<file path="src/rtl/avalon_host_dma.sv">
// Avalon-MM block-transfer host: writes incrementing bytes or reads a block
// back with a running sum, one transaction per cycle, checking every response.
module avalon_host_dma #(
  parameter int ADDR_W = 10,
  parameter int LEN_W  = ADDR_W + 1
) (
  input  logic              clk,
  input  logic              rst,
  input  logic              start,
  input  logic              op,
  input  logic [ADDR_W-1:0] base_addr,
  input  logic [LEN_W-1:0]  length,
  input  logic [7:0]        seed,
  output logic              busy,
  output logic              done,
  output logic              err,
  output logic [ADDR_W-1:0] err_addr,
  output logic              rd_valid,
  output logic [7:0]        rd_data,
  output logic [15:0]       sum,
  output logic [ADDR_W-1:0] av_address,
  output logic              av_read,
  output logic              av_write,
  output logic [7:0]        av_writedata,
  input  logic [7:0]        av_readdata,
  input  logic [1:0]        av_response
);

  typedef enum logic [1:0] {
    S_IDLE,
    S_ISSUE,
    S_DRAIN,
    S_DONE
  } state_e;

  state_e            state_q, state_d;
  logic              op_q, op_d;
  logic [LEN_W-1:0]  cnt_q, cnt_d;
  logic [ADDR_W-1:0] addr_q, addr_d;
  logic [7:0]        wdata_q, wdata_d;
  logic              rd_q, rd_d;
  logic              wr_q, wr_d;
  logic              chk_q, chk_d;
  logic [ADDR_W-1:0] chk_addr_q, chk_addr_d;
  logic              busy_q, busy_d;
  logic              done_q, done_d;
  logic              err_q, err_d;
  logic [ADDR_W-1:0] err_addr_q, err_addr_d;
  logic              rd_valid_q, rd_valid_d;
  logic [7:0]        rd_data_q, rd_data_d;
  logic [15:0]       sum_q, sum_d;

  always_comb begin
    state_d    = state_q;
    op_d       = op_q;
    cnt_d      = cnt_q;
    addr_d     = addr_q;
    wdata_d    = wdata_q;
    rd_d       = rd_q;
    wr_d       = wr_q;
    busy_d     = busy_q;
    done_d     = 1'b0;
    err_d      = err_q;
    err_addr_d = err_addr_q;
    rd_valid_d = 1'b0;
    rd_data_d  = rd_data_q;
    sum_d      = sum_q;
    // Response of the request seen on the bus last cycle arrives now.
    chk_d      = rd_q | wr_q;
    chk_addr_d = addr_q;

    if (chk_q) begin
      if (av_response != 2'b00 && !err_q) begin
        err_d      = 1'b1;
        err_addr_d = chk_addr_q;
      end
      if (op_q) begin
        rd_valid_d = 1'b1;
        rd_data_d  = av_readdata;
        sum_d      = sum_q + 16'(av_readdata);
      end
    end

    unique case (state_q)
      S_IDLE: begin
        rd_d = 1'b0;
        wr_d = 1'b0;
        if (start) begin
          err_d  = 1'b0;
          sum_d  = 16'h0;
          busy_d = 1'b1;
          if (length != '0) begin
            op_d       = op;
            err_addr_d = '0;
            addr_d     = base_addr;
            wdata_d    = seed;
            cnt_d      = length - LEN_W'(1);
            rd_d       = op;
            wr_d       = !op;
            state_d    = S_ISSUE;
          end else begin
            state_d = S_DONE;
          end
        end
      end
      S_ISSUE: begin
        if (cnt_q == '0) begin
          rd_d    = 1'b0;
          wr_d    = 1'b0;
          state_d = S_DRAIN;
        end else begin
          addr_d  = addr_q + ADDR_W'(1);
          wdata_d = wdata_q + 8'd1;
          cnt_d   = cnt_q - LEN_W'(1);
        end
      end
      S_DRAIN: begin
        state_d = S_DONE;
      end
      S_DONE: begin
        done_d  = 1'b1;
        busy_d  = 1'b0;
        state_d = S_IDLE;
      end
      default: begin
        state_d = S_IDLE;
      end
    endcase
  end

  always_ff @(posedge clk or posedge rst) begin
    if (rst) begin
      state_q    <= S_IDLE;
      op_q       <= 1'b0;
      cnt_q      <= '0;
      addr_q     <= '0;
      wdata_q    <= 8'h0;
      rd_q       <= 1'b0;
      wr_q       <= 1'b0;
      chk_q      <= 1'b0;
      chk_addr_q <= '0;
      busy_q     <= 1'b0;
      done_q     <= 1'b0;
      err_q      <= 1'b0;
      err_addr_q <= '0;
      rd_valid_q <= 1'b0;
      rd_data_q  <= 8'h0;
      sum_q      <= 16'h0;
    end else begin
      state_q    <= state_d;
      op_q       <= op_d;
      cnt_q      <= cnt_d;
      addr_q     <= addr_d;
      wdata_q    <= wdata_d;
      rd_q       <= rd_d;
      wr_q       <= wr_d;
      chk_q      <= chk_d;
      chk_addr_q <= chk_addr_d;
      busy_q     <= busy_d;
      done_q     <= done_d;
      err_q      <= err_d;
      err_addr_q <= err_addr_d;
      rd_valid_q <= rd_valid_d;
      rd_data_q  <= rd_data_d;
      sum_q      <= sum_d;
    end
  end

  assign busy         = busy_q;
  assign done         = done_q;
  assign err          = err_q;
  assign err_addr     = err_addr_q;
  assign rd_valid     = rd_valid_q;
  assign rd_data      = rd_data_q;
  assign sum          = sum_q;
  assign av_address   = addr_q;
  assign av_read      = rd_q;
  assign av_write     = wr_q;
  assign av_writedata = wdata_q;

endmodule

</file>
<file path="config.mk">
export PLATFORM = ihp-sg13g2
export DESIGN_NAME = avalon_host_dma
export DESIGN_NICKNAME = d
export VERILOG_FILES = /design/src/rtl/avalon_host_dma.sv
export SDC_FILE = /design/constraint.sdc
export NUM_CORES = 1
export LEC_CHECK = 0
export CORE_MARGIN = 35
export CORE_UTILIZATION = 55
export CTS_BUF_LIST = sg13g2_buf_2
export DETAILED_ROUTE_END_ITERATION = 6
export DONT_BUFFER_PORTS = 1
export PLACE_DENSITY_LB_ADDON = 0.15
export SYNTH_ARGS = -nofsm -noshare
export SYNTH_HDL_FRONTEND = slang
export SYNTH_SLANG_ARGS = --single-unit
</file>
<file path="constraint.sdc">
create_clock -name clk -period 1.9 [get_ports clk]
set_clock_uncertainty 0.05 [all_clocks]
set_input_delay 0 -clock clk [delete_from_list [all_inputs] [get_ports clk]]
set_output_delay 0 -clock clk [all_outputs]
set_load 0.05 [all_outputs]
</file>
==> impl_metrics.csv <==
group,metric,value,unit
run_status,status,"finished with violations",
run_status,failed_checks,"fanout limit",
synth,synth_area_leader_cell,"dfrbpq_1",
flow_run,drv_cap,0,
die,rows,31,
routing,wl_metal2,9591,µm
synth,avgSynthCellArea,16.03,µm²
synth,ys_top_cells_by_area,"dfrbpq_1, o21ai_1, a21oi_1, nand2_1, mux2_1",
routing,dr.pass1.iters,5,
routing,dr.max_layer_used,"Metal4",
finish,fin_util,64.52,%
synth,synth_nets,539,
routing,wl_metal3,7463,µm
power_and_ir_drop,power_density,766.3,nW/µm²
worst_setup_path,crit_path_start_kind,"register",
clock_tree,path_clk_slew,0.07,ns
placed_design,port_buffers,0,
timing,timing.final.crit_share,96.23,%
finish,drive_gt1_share,4.160,%
routing,drc,0,
grt,antenna_found_initial,0,
synth,ys_ff_latch,83,
die,fp.dieArea,36190,µm²
timing,clock.fmax,0.5469,GHz
grt,grt_max_degree,17,
worst_setup_path,criticalPathCategory,"register to register",
timing,drv_fanout,1,
routing,wl_metal4,424,µm
finish,syn_to_final_growth,14.10,%
finish,n_antenna_cell,0,
clock_tree,cts_max_level,4,
die,core_area,14060,µm²
placed_design,place_congestion,0.5120,
die,nWellTaps,0,
timing,setup_tns,0,ns
clock_tree,numCtsBuffers,17,
timing,finalHoldViolCount,0,
synth,synthCells,496,
synth,yosysWarnings,1,
timing,drv_slew,0,
clock_tree,cts_tree,"done",
synth,netlist_area,7951,µm²
routing,drt-total-wl,17480,µm
timing,setup_viol,0,
worst_setup_path,cp.required,2.04,ns
synth,ys_seq_area_share,51.14,%
worst_setup_path,critPathCaptureType,"register",
synth,synth.distinct_cells,32,
timing,slew_headroom,84.90,%
finish,nets,633,
worst_setup_path,cp.arrival,1.97,ns
finish,mostFrequentLayoutCell,"dfrbpq_1",
die,dieWidth,190.2,µm
placed_design,dp_hpwl,13860,µm
power_and_ir_drop,leakage,367.2,nW
grt,grt.total_usage,6.354,%
min_path,hold_path_class,"input pin to register",
routing,viasPerCell,6.334,
grt,overflow,0,
clock_tree,clkLatencyLatePin,0.32,ns
routing,postRouteAntennaNets,0,
grt,grt_pass1_vias,3642,
routing,wl_per_cell,29.08,µm
routing,drtIter0Drc,181,
clock_tree,clock_path_buffers,2,
die,start_util,56.54,%
die,io_pins,101,
timing,rsz0062_at_grt,"false",
clock_tree,cts.sinks,83,
worst_setup_path,path_max_fanout,6,
power_and_ir_drop,peakVddDrop,13.11,mV
clock_tree,cts_root_buf,"buf_2",
timing,worst_slew_pin_slew,0.3787,ns
synth,synth_top_area_share,51.14,%
finish,layout_common_cells,"dfrbpq_1, o21ai_1, buf_1",
grt,grt_first_pass_wirelength,26350,µm
timing,fin_crit,1.828,ns
routing,vias,3807,
die,dieHeight,190.2,µm
through the flow:
step	std cells	area, µm²	total power, mW	hold slack [ns]	worst slack (ns)
after floorplan	496	7951	5.814	0.05866	0.1843
after global placement	525	8094	6.277	0.06700	0.2691
after detailed placement	525	8094	6.374	0.06843	0.1572
after CTS	600	9054	7.008	0.007612	0.06219
after global routing	601	9072	7.325	0.003203	0.006645
final	601	9072	6.952	0.03407	0.07167
synthesized netlist by cell type:
cell and instances:
buf_1 26, xor2_1 6, or3_1 6, nand4_1 7, nand3_1 17, nor2b_1 3
nor4_1 7, a22oi_1 10, nand2b_2 1, nand2b_1 6, nor4_2 1, nor3_1 10
or4_1 1, buf_4 2, mux2_2 2, dfrbpq_1 83, and3_1 1, a21oi_1 51
o21ai_1 68, a221oi_1 2, nand2_1 48, xnor2_1 8, a21o_1 7, and2_1 17
and4_1 2, buf_8 3, nand3b_1 2, nor2_1 42, mux2_1 17, inv_1 29
buf_2 3, or2_1 8
worst paths after layout:
path,start,to,slack [ns],cells after the start
min,av_readdata[1],sum[2],0.03,6
min reg2reg,chk_addr_q[7],err_addr[7],0.23,2
max reg2reg,state_q[0],cnt_q[6],0.07,8
max,state_q[0],cnt_q[6],0.07,8
min in group asynchronous,rst,chk_addr_q[0],0.37,3
max in group asynchronous,rst,rd_data[2],1.07,4
critical path, cell delays in order, from the launching register on:
cell and delay [ns]:
dfrbpq_1 0.23, nor2b_1 0.20, mux2_2 0.25, nor4_2 0.19, buf_2 0.15, nand4_1 0.11
dlygate4sd3_1 0.41, nand3_1 0.05, a22oi_1 0.07
repair_timing:
action	in CTS	in global routing
endpoints found under the setup margin	0	2
gates resized for setup	0	2
setup buffers	0	1
hold endpoints to repair	67	0
hold buffers	45	0
flip-flops by register name (all words and copies together) (netlist names), 2 cells and up:
register / flops
av_address: 10
av_writedata: 8
chk_addr_q: 10
cnt_q: 11
err_addr: 10
rd_data: 8
state_q: 2
sum: 16
cell families after synthesis:
logic type | synth area share, %
buffers and inverters | 5.956
AOI/OAI and AO/OA | 16.43
muxes | 4.382
xor gates and xnor gates | 2.556
and+or+nand+nor | 19.54
DFF | 51.14
final cells by class:
class	instances	area (µm²)
fill	696	4990
multi-input combinational	350	3411
inverter	29	157.9
timing repair buffer	109	1210
clock inverter	13	70.76
sequential	83	4068
clock buffer	17	154.2
power breakdown:
part / internal (mW) / switching [mW]
sequential: 3.42 / 0.986
clock: 0.195 / 0.382
combinational: 0.760 / 1.21
metal layers:
| layer | track usage [%] | vias to the layer above |
|---|---|---|
| Metal5 | 0 | - |
| Metal4 | 0 | 0 |
| Metal3 | 9.563 | 85 |
| Metal2 | 16.58 | 1759 |
| Metal1 | - | 1963 |
Power figures use the tool's default switching activity.
